$ cat config.mk
export PLATFORM = ihp-sg13g2
export DESIGN_NAME = slow_peripheral_responder
export DESIGN_NICKNAME = d
export VERILOG_FILES = /design/src/rtl/slow_peripheral_pkg.sv /design/src/rtl/slow_peripheral_resp_pipe.sv /design/src/rtl/slow_peripheral_responder.sv
export SDC_FILE = /design/constraint.sdc
export NUM_CORES = 1
export LEC_CHECK = 0
export BUFFER_PORTS_ARGS = -buffer_cell sg13g2_buf_1
export CAP_MARGIN = 20
export CELL_PAD_IN_SITES_DETAIL_PLACEMENT = 1
export CELL_PAD_IN_SITES_GLOBAL_PLACEMENT = 1
export CORE_AREA = 24 24 549 290
export CTS_CLUSTER_SIZE = 4
export DETAILED_ROUTE_END_ITERATION = 16
export DIE_AREA = 0 0 573 314
export PLACE_DENSITY_LB_ADDON = 0.1
export SLEW_MARGIN = 5
export SYNTH_ARGS = -nofsm -noshare
export SYNTH_HDL_FRONTEND = slang
export SYNTH_SLANG_ARGS = --single-unit
export TNS_END_PERCENT = 1
$ cat constraint.sdc
create_clock -name clk -period 3.2 [get_ports clk]
set_input_delay 0.16 -clock clk [delete_from_list [all_inputs] [get_ports clk]]
set_output_delay 0.16 -clock clk [all_outputs]
set_load 0.1 [all_outputs]
$ cat src/rtl/slow_peripheral_pkg.sv
// Shared widths and the read-response record for the slow-peripheral responder.
// The optional endofpacket feature is SLOW_PERIPH_EOP_EN (see slow_peripheral_responder.sv).
package slow_peripheral_pkg;

  localparam int DATA_W        = 32;
  localparam int BE_W          = 4;
  localparam int NATIVE_ADDR_W = 12;

  typedef struct packed {
    logic [DATA_W-1:0] data;
    logic              eop;
  } resp_t;

endpackage

$ cat src/rtl/slow_peripheral_resp_pipe.sv
// Fixed-depth read-response shift register with synchronous clear.
// With SLOW_PERIPH_EOP_EN defined an eop bit travels alongside each response.
module slow_peripheral_resp_pipe
  import slow_peripheral_pkg::*;
#(
  parameter int DEPTH = 2
) (
  input  logic  clk,
  input  logic  reset_n,
  input  logic  in_valid_i,
  input  resp_t in_resp_i,
  output logic  out_valid_o,
  output resp_t out_resp_o
);

  logic [DEPTH-1:0]  valid_q;
  logic [DATA_W-1:0] data_q [DEPTH];

  // Data only moves with a valid entry, so the last stage keeps the most
  // recent response through bubbles and readdata holds between strobes.
  always_ff @(posedge clk) begin
    if (!reset_n) begin
      valid_q <= '0;
      for (int i = 0; i < DEPTH; i++) begin
        data_q[i] <= '0;
      end
    end else begin
      valid_q[0] <= in_valid_i;
      if (in_valid_i) begin
        data_q[0] <= in_resp_i.data;
      end
      for (int i = 1; i < DEPTH; i++) begin
        valid_q[i] <= valid_q[i-1];
        if (valid_q[i-1]) begin
          data_q[i] <= data_q[i-1];
        end
      end
    end
  end

  assign out_valid_o     = valid_q[DEPTH-1];
  assign out_resp_o.data = data_q[DEPTH-1];

`ifdef SLOW_PERIPH_EOP_EN
  logic [DEPTH-1:0] eop_q;

  always_ff @(posedge clk) begin
    if (!reset_n) begin
      eop_q <= '0;
    end else begin
      eop_q[0] <= in_valid_i & in_resp_i.eop;
      for (int i = 1; i < DEPTH; i++) begin
        eop_q[i] <= eop_q[i-1];
      end
    end
  end

  assign out_resp_o.eop = valid_q[DEPTH-1] & eop_q[DEPTH-1];
`else
  logic unused_eop;
  assign unused_eop     = in_resp_i.eop;
  assign out_resp_o.eop = 1'b0;
`endif

endmodule

$ cat src/rtl/slow_peripheral_responder.sv
// Avalon-MM pipelined slave: byte-writable register bank, programmable wait states,
// fixed-latency reads with a pending-read limit. Optional macro: SLOW_PERIPH_EOP_EN.
module slow_peripheral_responder
  import slow_peripheral_pkg::*;
#(
  parameter int ADDR_W       = 4,
  parameter int WAIT_STATES  = 1,
  parameter int READ_LATENCY = 2,
  parameter int MAX_PENDING  = 2
) (
  input  logic                     clk,
  input  logic                     reset_n,
  input  logic [NATIVE_ADDR_W-1:0] nativeaddress,
  input  logic [BE_W-1:0]          byteenable,
  input  logic                     read,
  input  logic                     write,
  input  logic [DATA_W-1:0]        writedata,
  output logic                     waitrequest,
  output logic [DATA_W-1:0]        readdata,
  output logic                     readdatavalid,
  output logic                     endofpacket
);

  localparam int         BANK_DEPTH = 1 << ADDR_W;
  localparam logic [3:0] WS_MAX     = 4'(WAIT_STATES);
  localparam logic [3:0] PEND_MAX   = 4'(MAX_PENDING);

  logic [DATA_W-1:0] bank_q [BANK_DEPTH];
  logic [3:0]        ws_cnt_q, ws_cnt_d;
  logic [3:0]        pending_q, pending_d;

  logic              req, is_read, accept, wr_accept, rd_accept, in_range;
  logic [ADDR_W-1:0] word_idx;
  resp_t             rd_resp, out_resp;
  logic              out_valid;

  // A simultaneous read+write is a write; only pure reads count against the limit.
  assign req      = read | write;
  assign is_read  = read & ~write;
  assign word_idx = nativeaddress[ADDR_W-1:0];
  assign in_range = (nativeaddress >> ADDR_W) == '0;

  assign waitrequest = req & ((ws_cnt_q != WS_MAX) |
                              (is_read & (pending_q == PEND_MAX)));
  assign accept      = req & ~waitrequest;
  assign wr_accept   = accept & write & in_range;
  assign rd_accept   = accept & is_read;

  always_comb begin
    ws_cnt_d = ws_cnt_q;
    if (!req || accept) begin
      ws_cnt_d = '0;
    end else if (ws_cnt_q != WS_MAX) begin
      ws_cnt_d = ws_cnt_q + 4'd1;
    end
  end

  always_comb begin
    pending_d = pending_q;
    if (rd_accept && !out_valid) begin
      pending_d = pending_q + 4'd1;
    end else if (!rd_accept && out_valid) begin
      pending_d = pending_q - 4'd1;
    end
  end

  always_ff @(posedge clk) begin
    if (!reset_n) begin
      ws_cnt_q  <= '0;
      pending_q <= '0;
    end else begin
      ws_cnt_q  <= ws_cnt_d;
      pending_q <= pending_d;
    end
  end

  always_ff @(posedge clk) begin
    if (!reset_n) begin
      for (int w = 0; w < BANK_DEPTH; w++) begin
        bank_q[w] <= '0;
      end
    end else if (wr_accept) begin
      for (int b = 0; b < BE_W; b++) begin
        if (byteenable[b]) begin
          bank_q[word_idx][b*8 +: 8] <= writedata[b*8 +: 8];
        end
      end
    end
  end

  // Out-of-range reads still flow through the pipe, carrying zero data.
  assign rd_resp.data = in_range ? bank_q[word_idx] : '0;
  assign rd_resp.eop  = in_range & (&word_idx);

  slow_peripheral_resp_pipe #(
    .DEPTH(READ_LATENCY)
  ) u_resp_pipe (
    .clk        (clk),
    .reset_n    (reset_n),
    .in_valid_i (rd_accept),
    .in_resp_i  (rd_resp),
    .out_valid_o(out_valid),
    .out_resp_o (out_resp)
  );

  assign readdatavalid = out_valid;
  assign readdata      = out_resp.data;
  assign endofpacket   = out_resp.eop;

endmodule
$ cat ihp-sg13g2_excerpts/config.mk
# Some lines of ihp-sg13g2/config.mk
# The design's config.mk overrides what is set with ?=.
export DONT_USE_CELLS += \
sg13g2_lgcp_1 \
sg13g2_sighold \
sg13g2_slgcp_1 \
sg13g2_dfrbp_2
export IO_PLACER_V ?= Metal2
export IO_PLACER_H ?= Metal3
export CORE_MARGIN ?= 17.5
export PLACE_DENSITY ?= 0.65
export MIN_ROUTING_LAYER    ?= Metal2
export MAX_ROUTING_LAYER    ?= Metal5
$ cat ihp-sg13g2_excerpts/tech.lef
# Some lines of ihp-sg13g2/lef/sg13g2_tech.lef
LAYER Metal1
  TYPE ROUTING ;
  DIRECTION HORIZONTAL ;
  PITCH 0.42 ;
  WIDTH 0.16 ;
END Metal1
LAYER Metal2
  TYPE ROUTING ;
  DIRECTION VERTICAL ;
  PITCH 0.48 ;
  WIDTH 0.20 ;
END Metal2
LAYER Metal3
  TYPE ROUTING ;
  DIRECTION HORIZONTAL ;
  PITCH 0.42 ;
  WIDTH 0.20 ;
END Metal3
LAYER Metal4
  TYPE ROUTING ;
  DIRECTION VERTICAL ;
  PITCH 0.48 ;
  WIDTH 0.20 ;
END Metal4
LAYER Metal5
  TYPE ROUTING ;
  DIRECTION HORIZONTAL ;
  PITCH 0.42 ;
  WIDTH 0.20 ;
END Metal5
# Some lines of ihp-sg13g2/lef/sg13g2_stdcell.lef
SITE CoreSite
  CLASS CORE ;
  SIZE 0.48 BY 3.78 ;
END CoreSite
$ cat ihp-sg13g2_excerpts/setRC.tcl
# Some lines of ihp-sg13g2/setRC.tcl
# kohm/um and pF/um, for estimates until the routed wires are extracted.
set_layer_rc -layer Metal2 -resistance 2.53519E-03 -capacitance 1.69121E-04
set_layer_rc -layer Metal3 -resistance 1.54329E-03 -capacitance 1.82832E-04
set_layer_rc -layer Metal4 -resistance 6.31424E-04 -capacitance 1.66454E-04
set_layer_rc -layer Metal5 -resistance 6.84051E-04 -capacitance 8.57431E-05
set_wire_rc -signal -resistance 2.07259E-03 -capacitance 1.73072E-04
set_wire_rc -clock -resistance 2.48603E-03 -capacitance 1.44812E-04
$ cat ihp-sg13g2_excerpts/cells.lib
/* Parts of the Liberty data used for synthesis and timing (excerpt, values as in the source).
   Cells: for some kinds of gate, the type with the most instances after synthesis of run 1. It also
   covers part of the worst setup path after synthesis of run 1. Delay tables are given for some
   arcs of that path, cut to the rows and columns near its slews and loads. Of an arc's conditions,
   only those that set its delay on the path are kept. Further tables are examples, with their first
   few index points only. Other cells, attributes and tables are omitted. */
/* ihp-sg13g2/lib/sg13g2_stdcell_typ_1p20V_25C.lib */
library (sg13g2_stdcell_typ_1p20V_25C) {
  delay_model : table_lookup;
  capacitive_load_unit (1,pf);
  leakage_power_unit : "1pW";
  time_unit : "1ns";
  voltage_unit : "1V";
  input_threshold_pct_fall : 50;
  input_threshold_pct_rise : 50;
  nom_temperature : 25;
  nom_voltage : 1.2;
  output_threshold_pct_fall : 50;
  output_threshold_pct_rise : 50;
  slew_lower_threshold_pct_fall : 20;
  slew_lower_threshold_pct_rise : 20;
  slew_upper_threshold_pct_fall : 80;
  slew_upper_threshold_pct_rise : 80;
  operating_conditions (sg13g2_stdcell_typ_1p20V_25C) {
    process : 1;
    temperature : 25;
    voltage : 1.2;
  }
  power_lut_template (POWER_7x7ds1) {
    variable_1 : input_transition_time;
    variable_2 : total_output_net_capacitance;
  }
  lu_table_template (TIMING_DELAY_7x7ds1) {
    variable_1 : input_net_transition;
    variable_2 : total_output_net_capacitance;
  }
  power_lut_template (passive_POWER_7x1ds1) {
    variable_1 : input_transition_time;
  }
  cell (sg13g2_a22oi_1) {
    area : 10.8486;
    pin (Y) {
      direction : "output";
      function : "!((A1*A2)+(B1*B2))";
      timing () {
        related_pin : "B2";
        timing_sense : negative_unate;
        timing_type : combinational;
        when : "(A1 * !A2)";
        cell_rise (TIMING_DELAY_7x7ds1) {
          index_1 ("0.0186, 0.0966, 0.174");
          index_2 ("0.0648, 0.108");
          values ( \
            "0.41983, 0.66821", \
            "0.455959, 0.704842", \
            "0.49049, 0.739276" \
          );
        }
      }
    }
    pin (A1) {
      direction : "input";
      capacitance : 0.00310361;
      rise_capacitance : 0.00308057;
      fall_capacitance : 0.00312665;
    }
    pin (A2) {
      direction : "input";
      capacitance : 0.00309569;
      rise_capacitance : 0.00314706;
      fall_capacitance : 0.00304433;
    }
    pin (B1) {
      direction : "input";
      capacitance : 0.00303787;
      rise_capacitance : 0.00317505;
      fall_capacitance : 0.0029007;
    }
    pin (B2) {
      direction : "input";
      capacitance : 0.00301539;
      rise_capacitance : 0.00307879;
      fall_capacitance : 0.002952;
    }
  }
  cell (sg13g2_buf_1) {
    area : 7.2576;
    pin (X) {
      direction : "output";
      function : "A";
      timing () {
        related_pin : "A";
        timing_sense : positive_unate;
        timing_type : combinational;
        cell_rise (TIMING_DELAY_7x7ds1) {
          index_1 ("0.0186, 0.0966");
          index_2 ("0.001, 0.0234");
          values ( \
            "0.0497009, 0.115315", \
            "0.0829743, 0.149228" \
          );
        }
      }
    }
    pin (A) {
      direction : "input";
      capacitance : 0.00226339;
      rise_capacitance : 0.00229273;
      fall_capacitance : 0.00223405;
    }
  }
  cell (sg13g2_dfrbpq_1) {
    area : 48.9888;
    cell_leakage_power : 510.516;
    pin (Q) {
      direction : "output";
      function : "IQ";
      timing () {
        related_pin : "CLK";
        timing_sense : non_unate;
        timing_type : rising_edge;
        cell_rise (TIMING_DELAY_7x7ds1) {
          index_1 ("0.0186, 0.0966");
          index_2 ("0.001, 0.0234");
          values ( \
            "0.156312, 0.221556", \
            "0.193883, 0.259702" \
          );
        }
      }
    }
    pin (CLK) {
      direction : "input";
      capacitance : 0.00276968;
      rise_capacitance : 0.00296935;
      fall_capacitance : 0.00253673;
      internal_power () {
        rise_power (passive_POWER_7x1ds1) {
          index_1 ("0.0186, 0.0966, 0.174");
          values ( \
            "0.0110468, 0.0106605, 0.0106869" \
          );
        }
      }
    }
    pin (D) {
      direction : "input";
      capacitance : 0.00141962;
      rise_capacitance : 0.00140953;
      fall_capacitance : 0.00142972;
    }
    pin (RESET_B) {
      direction : "input";
      capacitance : 0.00508666;
      rise_capacitance : 0.00509659;
      fall_capacitance : 0.00507838;
    }
    ff (IQ,IQN) {
      clear : "RESET_B'";
      clocked_on : "CLK";
      next_state : "D";
    }
  }
  cell (sg13g2_nand2_1) {
    area : 7.2576;
    cell_leakage_power : 81.2456;
    pin (Y) {
      direction : "output";
      function : "!(A*B)";
      internal_power () {
        related_pin : "B";
        rise_power (POWER_7x7ds1) {
          index_1 ("0.0186, 0.0966");
          index_2 ("0.001, 0.0234, 0.039");
          values ( \
            "0.00191815, 0.00206323, 0.00203896", \
            "0.00176814, 0.00192937, 0.00193448" \
          );
        }
      }
    }
    pin (A) {
      direction : "input";
      capacitance : 0.00288593;
      rise_capacitance : 0.00292764;
      fall_capacitance : 0.00284422;
    }
    pin (B) {
      direction : "input";
      capacitance : 0.00297812;
      rise_capacitance : 0.00309603;
      fall_capacitance : 0.0028602;
    }
  }
  cell (sg13g2_nor2b_1) {
    area : 9.072;
    pin (Y) {
      direction : "output";
      function : "!(A+!B_N)";
      timing () {
        related_pin : "B_N";
        timing_sense : positive_unate;
        timing_type : combinational;
        cell_rise (TIMING_DELAY_7x7ds1) {
          index_1 ("0.0186, 0.0966");
          index_2 ("0.001, 0.0234");
          values ( \
            "0.0718906, 0.203199", \
            "0.105429, 0.236985" \
          );
        }
      }
    }
    pin (A) {
      direction : "input";
      capacitance : 0.00292348;
      rise_capacitance : 0.00299738;
      fall_capacitance : 0.00284958;
    }
    pin (B_N) {
      direction : "input";
      capacitance : 0.00226593;
      rise_capacitance : 0.00229613;
      fall_capacitance : 0.00223574;
    }
  }
  cell (sg13g2_o21ai_1) {
    area : 9.072;
    cell_leakage_power : 126.64;
    pin (Y) {
      direction : "output";
      function : "!((A1+A2)*B1)";
    }
    pin (A1) {
      direction : "input";
      capacitance : 0.00337155;
      rise_capacitance : 0.00346418;
      fall_capacitance : 0.00327892;
    }
    pin (A2) {
      direction : "input";
      capacitance : 0.0033406;
      rise_capacitance : 0.00352754;
      fall_capacitance : 0.00315366;
    }
    pin (B1) {
      direction : "input";
      capacitance : 0.00320963;
      rise_capacitance : 0.00329962;
      fall_capacitance : 0.00311964;
    }
  }
}
==> Cells and area after synthesis of run 1, for the excerpt's cell types <==
{ "synth_cell_usage": {"columns": ["cell_type", "count", "total_area_um2"], "rows": [
  ["nand2_1", 1053, 7642.3],
  ["dfrbpq_1", 586, 28707.4],
  ["o21ai_1", 546, 4953.3],
  ["buf_1", 180, 1306.4],
  ["a22oi_1", 34, 368.9],
  ["nor2b_1", 3, 27.2],
  ["types not in the excerpt (30)", 634, 11857.1],
  ["all cells", 3036, 54862.5]
]} }

==> Worst setup path after synthesis of run 1, arc by arc <==
No wires, ideal clock.
{ "synth_path_start": {"path_type": "register to register", "launch_clk_at_ns": 0.0000} }
{ "synth_path_arcs": {"columns": ["cell_type", "pins", "edges", "in_slew_ns", "output_load_pF", "cell_delay_ns"], "rows": [
  ["dfrbpq_1", "CLK to Q", "rise to rise", 0.0000, 0.0023, 0.1511],
  ["buf_1", "A to X", "rise to rise", 0.0221, 0.0195, 0.1054],
  ["nor2b_1", "B_N to Y", "rise to rise", 0.0882, 0.0062, 0.1323],
  ["nand3_1", "C to Y", "rise to fall", 0.0734, 0.0030, 0.0874],
  ["a22oi_1", "B2 to Y", "fall to rise", 0.0580, 0.1031, 0.6585],
  ["nand2_1", "B to Y", "rise to fall", 0.8746, 0.0120, 0.2487],
  ["a21oi_1", "B1 to Y", "fall to rise", 0.1852, 0.0014, 0.0926]
]} }
{ "synth_path_end": {"arrival_time_ns": 1.4760, "t_required_ns": 3.0688, "path_slack_ns": 1.5928} }

==> run metrics, run 1 <==
outcome=complete, but fails checks; failing checks=max-fanout violations; final setup fails=0; pin count of the biggest net entering global routing=17; Non-Filler Instances=3,966; FF+latch area=28,700 sq um; Fin Setup TNS=0 ps; final core occ=0.496; post-synthesis sequential element count=586; via count=22,608; Final Routed Wirelength=121,000 um; clock root buffer=buf_16; die area=180,000 sq um; Mapped Cells=3,036; RSZ-0062 raised after global routing=false; # Max-Cap Violations=0; Slew Limit Headroom=0.674; Detailed Place HPWL=90,800 um; CP Capture Type=flop; P_leak=4410 nW; first-pass GRT wire length=183,000 um; top-area cell type share of the netlist area=0.523; Worst-Skew Late Latency=410 ps; vias per cell=5.70; Setup CP Type=reg2reg; post-synthesis instance area=54,900 sq um; gpl congestion=0.458; Metal3 usage=0.144; antenna violations before repair=0; port bufs=85; Pre-antenna DRT Iters=4; worst-path fanout max=8; FMAX=0.439 GHz; dpl cells=3,726; Nets=4,006; ys flop type=dfrbpq_1; grt ovf=0; top-count cell post-synth=nand2_1; Final Slew Violations=0; clock slew at reported path FFs=20 ps; pwr/cell area=345 nW/um^2; CP startpoint kind=flop; Synth area leaders=dfrbpq_1 (52%), nand2_1 (14%), o21ai_1 (9.0%); area of the multi-input gates=21,200 sq um; area post-placement=57,800 sq um; clock skew=18.7 ps; endpoints failing hold=0; top cells by count, synth=nand2_1 (1,053), dfrbpq_1 (586), o21ai_1 (546); post-DR wirelength/cell=30.4 um; Syn Area/Cell=18.1 sq um; Num CTS Buffers=196; CTS tree=done; filler instances=8,823; Metal4 Track Usage GR=0.000856; CTS sink count=586; die width=573 um; yosys warns=1; initial drt markers=786; H-tree levels=5; starting density of the core=0.401; Ports=87; Core ar.=137,000 sq um; Final ANT Viol Nets=0; Design Area, Final=67,800 sq um; area growth from synthesis to layout=23.6%; fin crit share=0.712; post-layout min period=2280 ps; CTS Buffer Depth=4; Metal2 GRT Util=0.206; distinct cell type count after synthesis=36; max-fanout violation count=1; worst min path class=in2reg; post-synth top area cell=dfrbpq_1; data required time at the worst endpoint=3470 ps; measured slew at the worst slew-check pin=816 ps; GR peak layer=Metal2; row count=69; Critical Path AT=2550 ps; WHS=131 ps; Antenna Cells=0; maximum vdd drop=29.9 mV; n_taps=0; vias in the first global route=24,792; ratio of cells with drive above 1 in the final layout=0.0656; register area share after synthesis=0.523; Die Y=314 um; Post-route DRC=0; GRT Total Usage=0.0863
-- metal layers --
metal | routed length [um] | vias to the layer above
Metal1 | - | 12055
Metal2 | 65000 | 10406
Metal3 | 54500 | 145
Metal4 | 1190 | 2
Metal5 | 33 | -
-- critical path, stage by stage, from the launching register on --
cell and delay, ps:
dfrbpq_1 190, nor2_2 140, buf_1 190, nand4_1 450, buf_2 260, nor4_2 490, buf_1 290, nand2_1 90
o21ai_1 50
-- cell usage in the layout (no fill, tap or decap), types with 35 or more instances in the layout --
| cell type | n |
|---|---|
| and2_1 | 40 |
| nand2_1 | 1053 |
| tiehi | 586 |
| buf_1 | 481 |
| o21ai_1 | 546 |
| mux2_1 | 35 |
| dfrbpq_1 | 586 |
| buf_16 | 209 |
| mux4_1 | 128 |
| a21oi_1 | 67 |
-- path summary, 6_finish.rpt --
| check | depth (start not counted) | slack, ps | startpoint | end |
|---|---|---|---|---|
| setup / recovery | 8 | 920 | ws_cnt_q[2] | bank_q[12][25] |
| hold reg to reg | 2 | 290 | bank_q[14][8] | bank_q[14][8] |
| hold / removal | 4 | 130 | writedata[9] | bank_q[5][9] |
| setup reg to reg | 8 | 920 | ws_cnt_q[2] | bank_q[12][25] |
-- metrics by stage --
step                setup WS [ps]  power [W]
finish                        921     0.0234
global route                  800     0.0239
floorplan                    1590     0.0105
global placement              618     0.0106
CTS                           976     0.0235
detailed placement            607     0.0106
-- where the power goes --
group / switching (W) / total, W / internal [W]
clock network: 0.00333 / 0.0128 / 0.00946
registers: 0.00000359 / 0.00995 / 0.00994
logic: 0.000387 / 0.000646 / 0.000258
-- cell type report --
cell class              count  area share
clock buffers             209       0.140
inverters                   7    0.000589
tie cells                 587      0.0628
clock inverters             1    0.000107
flip-flops and latches    586       0.423
repair buffers            522      0.0604
multi-input cells        2054       0.313
-- sequential cells by signal (all words and copies together) (netlist names) --
signal,cells
u_resp_pipe.data_q,64
pending_q,4
ws_cnt_q,4
u_resp_pipe.valid_q,2
bank_q,512
-- kinds of logic (layout without fill, tap and decap cells) --
group / count (synthesis) / count (layout) / synth area share
AO/OA/AOI/OAI: 647 / 647 / 0.108
flip-flops: 586 / 586 / 0.523
XOR/XNOR: 3 / 3 / 0.000794
buffers and inverters: 394 / 739 / 0.0898
other: 2 / 587 / 0.000265
multiplexers: 163 / 163 / 0.100
AND/OR/NAND/NOR: 1241 / 1241 / 0.177
-- repair_timing --
action	in CTS	in global routing
gates resized for setup	0	0
hold endpoints to repair	85	0
endpoints found under the setup margin	0	0
hold buffers	30	0
setup buffers	0	0
Note: power is estimated with default switching activity, not from simulation.
==> inputs of run 2 (changes only) <==
==> constraint.sdc (replaced) <==
create_clock -name clk -period 1.95 [get_ports clk]
set_input_delay 0.0975 -clock clk [delete_from_list [all_inputs] [get_ports clk]]
set_output_delay 0.0975 -clock clk [all_outputs]
set_load 0.1 [all_outputs]
==> run 2 against run 1 <==
  * The flow still finishes with violations (max-fanout violations)
  * Register-to-register slack got worse by 770 ps
  * Core utilization grew 0.64 points
  * Sequential share of layout area down 0.54 points
  * Sequential cell count did not move
  * Largest power group unchanged
==> run metrics, run 2 (synthesis results as in run 1) <==
most common cell after layout, fill and taps aside=nand2_1; Top reg by flops=bank_q; vias per cell=5.64 (-1.1%); filler instances=8,777 (-0.52%); die area=180,000 sq um (unchanged); Post-route DRC=0 (unchanged); Slew Limit Headroom=0.820 (+0.146); Pre-antenna DRT Iters=4 (unchanged); post-CTS setup buffers=0 (unchanged); grt ovf=0 (unchanged); CP startpoint kind=flop; area of the multi-input gates=21,200 sq um (unchanged); DRT Metal2 WL=63,500 um (-2.2%); worst min path class=in2reg; data required time at the worst endpoint=2240 ps (-1230 ps); dpl cells=3,773 (+1.3%); part of the power in the clock network=0.547 (about the same); ratio of cells with drive above 1 in the final layout=0.0901 (+0.0246); Metal4 WL=1210 um (+1.3%); Setup CP Type=reg2reg; die width=573 um (unchanged); CP Capture Type=flop; clock root buffer=buf_16; Final Routed Wirelength=120,000 um (-0.77%); sequential share of power=0.425 (about the same); fin crit share=0.923 (+0.211); row count=69 (unchanged); area growth from synthesis to layout=25.2%; CTS Buffer Depth=4 (unchanged); WHS=159 ps (+27.4 ps); post-DR wirelength/cell=29.8 um (-2.0%); max reg flops=512 (unchanged); Final Slew Violations=0 (unchanged); FF+latch area=28,700 sq um (unchanged); critical path's top delay family=buffers and inverters; RSZ-0062 raised after global routing=false; area post-placement=58,700 sq um (+1.4%); Core ar.=137,000 sq um (unchanged); pin count of the biggest net entering global routing=17 (unchanged); sw frac=0.159 (about the same); NetSw=0.00611 W (+64%); port bufs=85 (unchanged); Design Area, Final=68,700 sq um (+1.3%); n_taps=0 (unchanged); cts repair resizes=0 (unchanged); clock skew=16.0 ps (-2.75 ps); Num CTS Buffers=196 (unchanged); post-layout min period=1800 ps (-479 ps); Ports=87 (unchanged); GRT Total Usage=0.0859 (-0.000350); pwr/cell area=559 nW/um^2 (+62%); Non-Filler Instances=4,016 (+1.3%); FMAX=0.556 GHz (+27%); Antenna Cells=0 (unchanged); Detailed Place HPWL=89,800 um (-1.0%); failing checks=max-fanout violations; H-tree levels=5 (unchanged); most frequent cells in the layout=nand2_1 (1,053), dfrbpq_1 (586), tiehi (586); Critical Path AT=2090 ps (-460 ps); logic gate share of total power=0.028 (about the same); via count=22,639 (+0.14%); P_leak=4370 nW (-0.92%); initial drt markers=832 (+5.9%); measured slew at the worst slew-check pin=451 ps (-366 ps); worst-path fanout max=8 (unchanged); outcome=complete, but fails checks; endpoints failing hold=0 (unchanged); Die Y=314 um (unchanged); Final ANT Viol Nets=0 (unchanged); # Max-Cap Violations=0 (unchanged); antenna violations before repair=0 (unchanged); vias in the first global route=24,941 (+0.60%); maximum vdd drop=11.9 mV (-60%); final setup fails=0 (unchanged); clock slew at reported path FFs=20 ps (about the same); max-fanout violation count=1 (unchanged); Worst path slowest cell=dlygate4sd3_1; starting density of the core=0.401 (unchanged); CTS sink count=586 (unchanged); CTS tree=done; gpl congestion=0.459 (+0.17%); worst path bufs/invs=4 (+1); first-pass GRT wire length=183,000 um (about the same); Cell Int Power=0.0323 W (+64%); Detail Route Metal3 WL=54,900 um (+0.79%); crit path cell chain=nor2b_2 -> nand4_1 -> buf_1 -> buf_1 -> nor4_2 -> buf_8 -> nand2_1 -> o21ai_1 -> dlygate4sd3_1; Worst-Skew Late Latency=400 ps (about the same); Top cell by count, worst path=buf_1; Nets=4,056 (+1.2%); biggest regs=bank_q (512), u_resp_pipe.data_q (64); Fin Setup TNS=0 ps (unchanged); critical path's largest stage delay=370 ps (-120 ps)
==> run 2: worst paths after layout <==
| kind | start | endpoint | slack [ps] | cells past startpoint |
|---|---|---|---|---|
| max | ws_cnt_q[0] | bank_q[9][5] | 150 | 9 |
| min | reset_n | bank_q[8][5] | 160 | 4 |
| max reg2reg | ws_cnt_q[0] | bank_q[9][5] | 150 | 9 |
| min reg2reg | bank_q[10][1] | bank_q[10][1] | 290 | 2 |
==> run 2: worst register-to-register path: cells and delay by family (launching register included) <==
family / cells / stage delay [ps]
buffers and inverters: 4 / 890
AO/OA/AOI/OAI: 1 / 40
AND/OR/NAND/NOR: 4 / 550
flip-flops: 1 / 210
==> run 2: layer usage <==
layer	part of all wire	global-route usage
Metal5	0.00083	0
Metal4	0.010	0.000139
Metal3	0.46	0.146
Metal2	0.53	0.203
==> run 2: timing repair <==
| item | 4_1_cts | 5_1_grt |
|---|---|---|
| setup endpoints to repair | 0 | 0 |
| hold endpoints to repair | 176 | 0 |
| hold buffers | 33 | 0 |
==> run 2: area by class of cell <==
class	count	share of cell area
tie	587	0.0620
sequential	586	0.418
clock buffer	209	0.138
clock inverter	1	0.000106
multi-input combinational	2054	0.309
inverter	7	0.000581
timing repair buffer	572	0.0725
==> run 2: per-stage QoR <==
| stage | power, W | utilization | setup WS (ps) |
|---|---|---|---|
| CTS | 0.0386 | 0.502 | 171 |
| global placement | 0.0175 | 0.429 | 150 |
| floorplan | 0.0172 | - | 343 |
| finish | 0.0384 | 0.502 | 150 |
| global route | 0.0393 | 0.502 | 44.7 |
| detailed placement | 0.0175 | 0.429 | 104 |
==> run 2: power by group through the flow <==
| stage | sequential (W) | combinational [W] | clock (W) |
|---|---|---|---|
| final | 0.0163 | 0.00107 | 0.0210 |
| after global routing | 0.0163 | 0.00118 | 0.0218 |
| after CTS | 0.0163 | 0.00107 | 0.0212 |
| after detailed placement | 0.0164 | 0.00102 | 0 |
| after global placement | 0.0164 | 0.00103 | 0 |
| after floorplan | 0.0164 | 0.000769 | 0 |
==> inputs of run 3 (changes only) <==
--- a/config.mk
+++ b/config.mk
@@ -5,7 +5,7 @@
 export SDC_FILE = /design/constraint.sdc
 export NUM_CORES = 1
 export LEC_CHECK = 0
-export BUFFER_PORTS_ARGS = -buffer_cell sg13g2_buf_1
+export BUFFER_PORTS_ARGS = -buffer_cell sg13g2_buf_2
 export CAP_MARGIN = 20
 export CELL_PAD_IN_SITES_DETAIL_PLACEMENT = 1
 export CELL_PAD_IN_SITES_GLOBAL_PLACEMENT = 1
==> run 3 against run 2 <==
  * The flow still finishes with violations (max-fanout violations)
  * Die area stayed put
  * Worst hold slack got worse by 19 ps
  * Sequential share of layout area is 0.093 points lower
  * Count of clock-buffer cells in the layout stayed put
  * Largest cell class unchanged
==> run metrics, run 3 (synthesis results as in run 1) <==
outcome=complete, but fails checks; failing checks=max-fanout violations; maximum vdd drop=27.7 mV (+130%); Core ar.=137,000 sq um (unchanged); logic gate share of total power=0.029 (about the same); H-tree levels=5 (unchanged); Pre-antenna DRT Iters=4 (unchanged); area growth from synthesis to layout=25.5%; sequential share of power=0.425 (about the same); Final Routed Wirelength=122,000 um (+1.8%); post-layout min period=1790 ps (-14.9 ps); initial drt markers=816 (-1.9%); Detail Route Metal3 WL=56,000 um (+1.9%); Worst path slowest cell=nor3_2; Nets=4,066 (+0.25%); endpoints failing hold=0 (unchanged); pin count of the biggest net entering global routing=17 (unchanged); area post-placement=58,800 sq um (+0.24%); Slew Limit Headroom=0.833 (+0.0123); Design Area, Final=68,800 sq um (+0.22%); Setup CP Type=reg2reg; row count=69 (unchanged); Detailed Place HPWL=91,900 um (+2.2%); max-fanout violation count=1 (unchanged); CTS Buffer Depth=4 (unchanged); DRT Metal2 WL=64,700 um (+1.9%); via count=22,823 (+0.81%); first-pass GRT wire length=185,000 um (+1.0%); Die Y=314 um (unchanged); final core occ=0.503 (+0.00111); Antenna Cells=0 (unchanged); Critical Path AT=2050 ps (-40 ps); data required time at the worst endpoint=2210 ps (-30 ps); Post-route DRC=0 (unchanged); FMAX=0.560 GHz (+0.84%); crit path cell chain=nor2b_2 -> buf_1 -> nand4_1 -> nor3_2 -> buf_4 -> buf_2 -> a22oi_1 -> o21ai_1; NetSw=0.00612 W (+0.12%); CP Capture Type=flop; measured slew at the worst slew-check pin=420 ps (-31.0 ps); CP startpoint kind=flop; Final Slew Violations=0 (unchanged); RSZ-0062 raised after global routing=false; Num CTS Buffers=196 (unchanged); post-DR wirelength/cell=30.3 um (+1.5%); clock slew at reported path FFs=20 ps (about the same); final setup fails=0 (unchanged); gpl congestion=0.458 (-0.26%); Ports=87 (unchanged); clock root buffer=buf_16; post-CTS setup buffers=0 (unchanged); max reg flops=512 (unchanged); die width=573 um (unchanged); GRT Total Usage=0.0871 (+0.00114); biggest regs=bank_q (512), u_resp_pipe.data_q (64); pwr/cell area=558 nW/um^2 (-0.16%); worst-path fanout max=8 (unchanged); Metal4 WL=1140 um (-5.5%); die area=180,000 sq um (unchanged); fin crit share=0.915 (-0.00766); part of the power in the clock network=0.546 (about the same); Worst-Skew Late Latency=410 ps (about the same); P_leak=4380 nW (+0.17%); worst min path class=in2reg; starting density of the core=0.401 (unchanged); Final ANT Viol Nets=0 (unchanged); CTS tree=done; port bufs=85 (unchanged); grt ovf=0 (unchanged); n_taps=0 (unchanged); vias in the first global route=24,880 (-0.24%); clock skew=22.8 ps (+6.85 ps); most frequent cells in the layout=nand2_1 (1,053), dfrbpq_1 (586), tiehi (586); critical path's largest stage delay=300 ps (-70 ps); most common cell after layout, fill and taps aside=nand2_1; CTS sink count=586 (unchanged); antenna violations before repair=0 (unchanged); # Max-Cap Violations=0 (unchanged); sw frac=0.159 (about the same); Cell Int Power=0.0323 W (about the same); ratio of cells with drive above 1 in the final layout=0.106 (+0.0162); Top reg by flops=bank_q; vias per cell=5.67 (+0.56%)
## run 3: path summary, 6_finish.rpt
path                 startpoint                         to  slack (ps)  cells past startpoint
setup reg to reg    ws_cnt_q[0]  u_resp_pipe.data_q[0][19]         160                      8
hold / removal             read                ws_cnt_q[3]         140                      5
hold reg to reg   bank_q[1][28]              bank_q[1][28]         290                      2
setup / recovery    ws_cnt_q[0]  u_resp_pipe.data_q[0][19]         160                      8
## run 3: cell type report
| type | instances | area [sq um] |
|---|---|---|
| multi-input cells | 2054 | 21200 |
| inverters | 7 | 39.9 |
| clock buffers | 209 | 9480 |
| repair buffers | 582 | 5110 |
| tie cells | 587 | 4260 |
| clock inverters | 1 | 7.26 |
| fillers | 8764 | 68000 |
| flip-flops and latches | 586 | 28700 |
## run 3: metal layers
layer   up-vias  global-route usage  part of all wire
Metal4        0            0.000809            0.0094
Metal5        -                   0                 0
Metal2    10506               0.204              0.53
Metal3      132               0.148              0.46
Metal1    12185                   -                 -
## run 3: power groups by stage
stage	logic [W]	clock network (W)	registers [W]
after floorplan	0.000769	0	0.0164
after global placement	0.00105	0	0.0164
after detailed placement	0.00105	0	0.0164
after CTS	0.00110	0.0211	0.0163
after global routing	0.00121	0.0218	0.0163
final	0.00110	0.0210	0.0163
## run 3: critical path, delay by kind of cell, from the launching register on
family	cells	cell delay (ps)
and+or+nand+nor	3	740
buffers and inverters	3	540
DFF	1	210
AOI/OAI and AO/OA	2	150
## run 3: stage by stage
stage | power (W) | instances | hold slack, ps | setup WS (ps) | TNS, ps
floorplan | 0.0172 | 3621 | 272 | 343 | 0
global route | 0.0393 | 4026 | 79.9 | 2.47 | 0
CTS | 0.0386 | 4026 | 60.9 | 39.5 | 0
finish | 0.0384 | 4026 | 140 | 165 | 0
global placement | 0.0175 | 3784 | 266 | -101 | -709
detailed placement | 0.0175 | 3784 | 283 | -154 | -1190
## run 3: what timing repair did
item | in CTS | in global routing
endpoints found under the setup margin | 12 | 16
hold buffers | 32 | 0
cloned | 0 | 0
endpoints found under the hold margin | 195 | 0
pin swaps | 0 | 1
resized for setup | 1 | 4
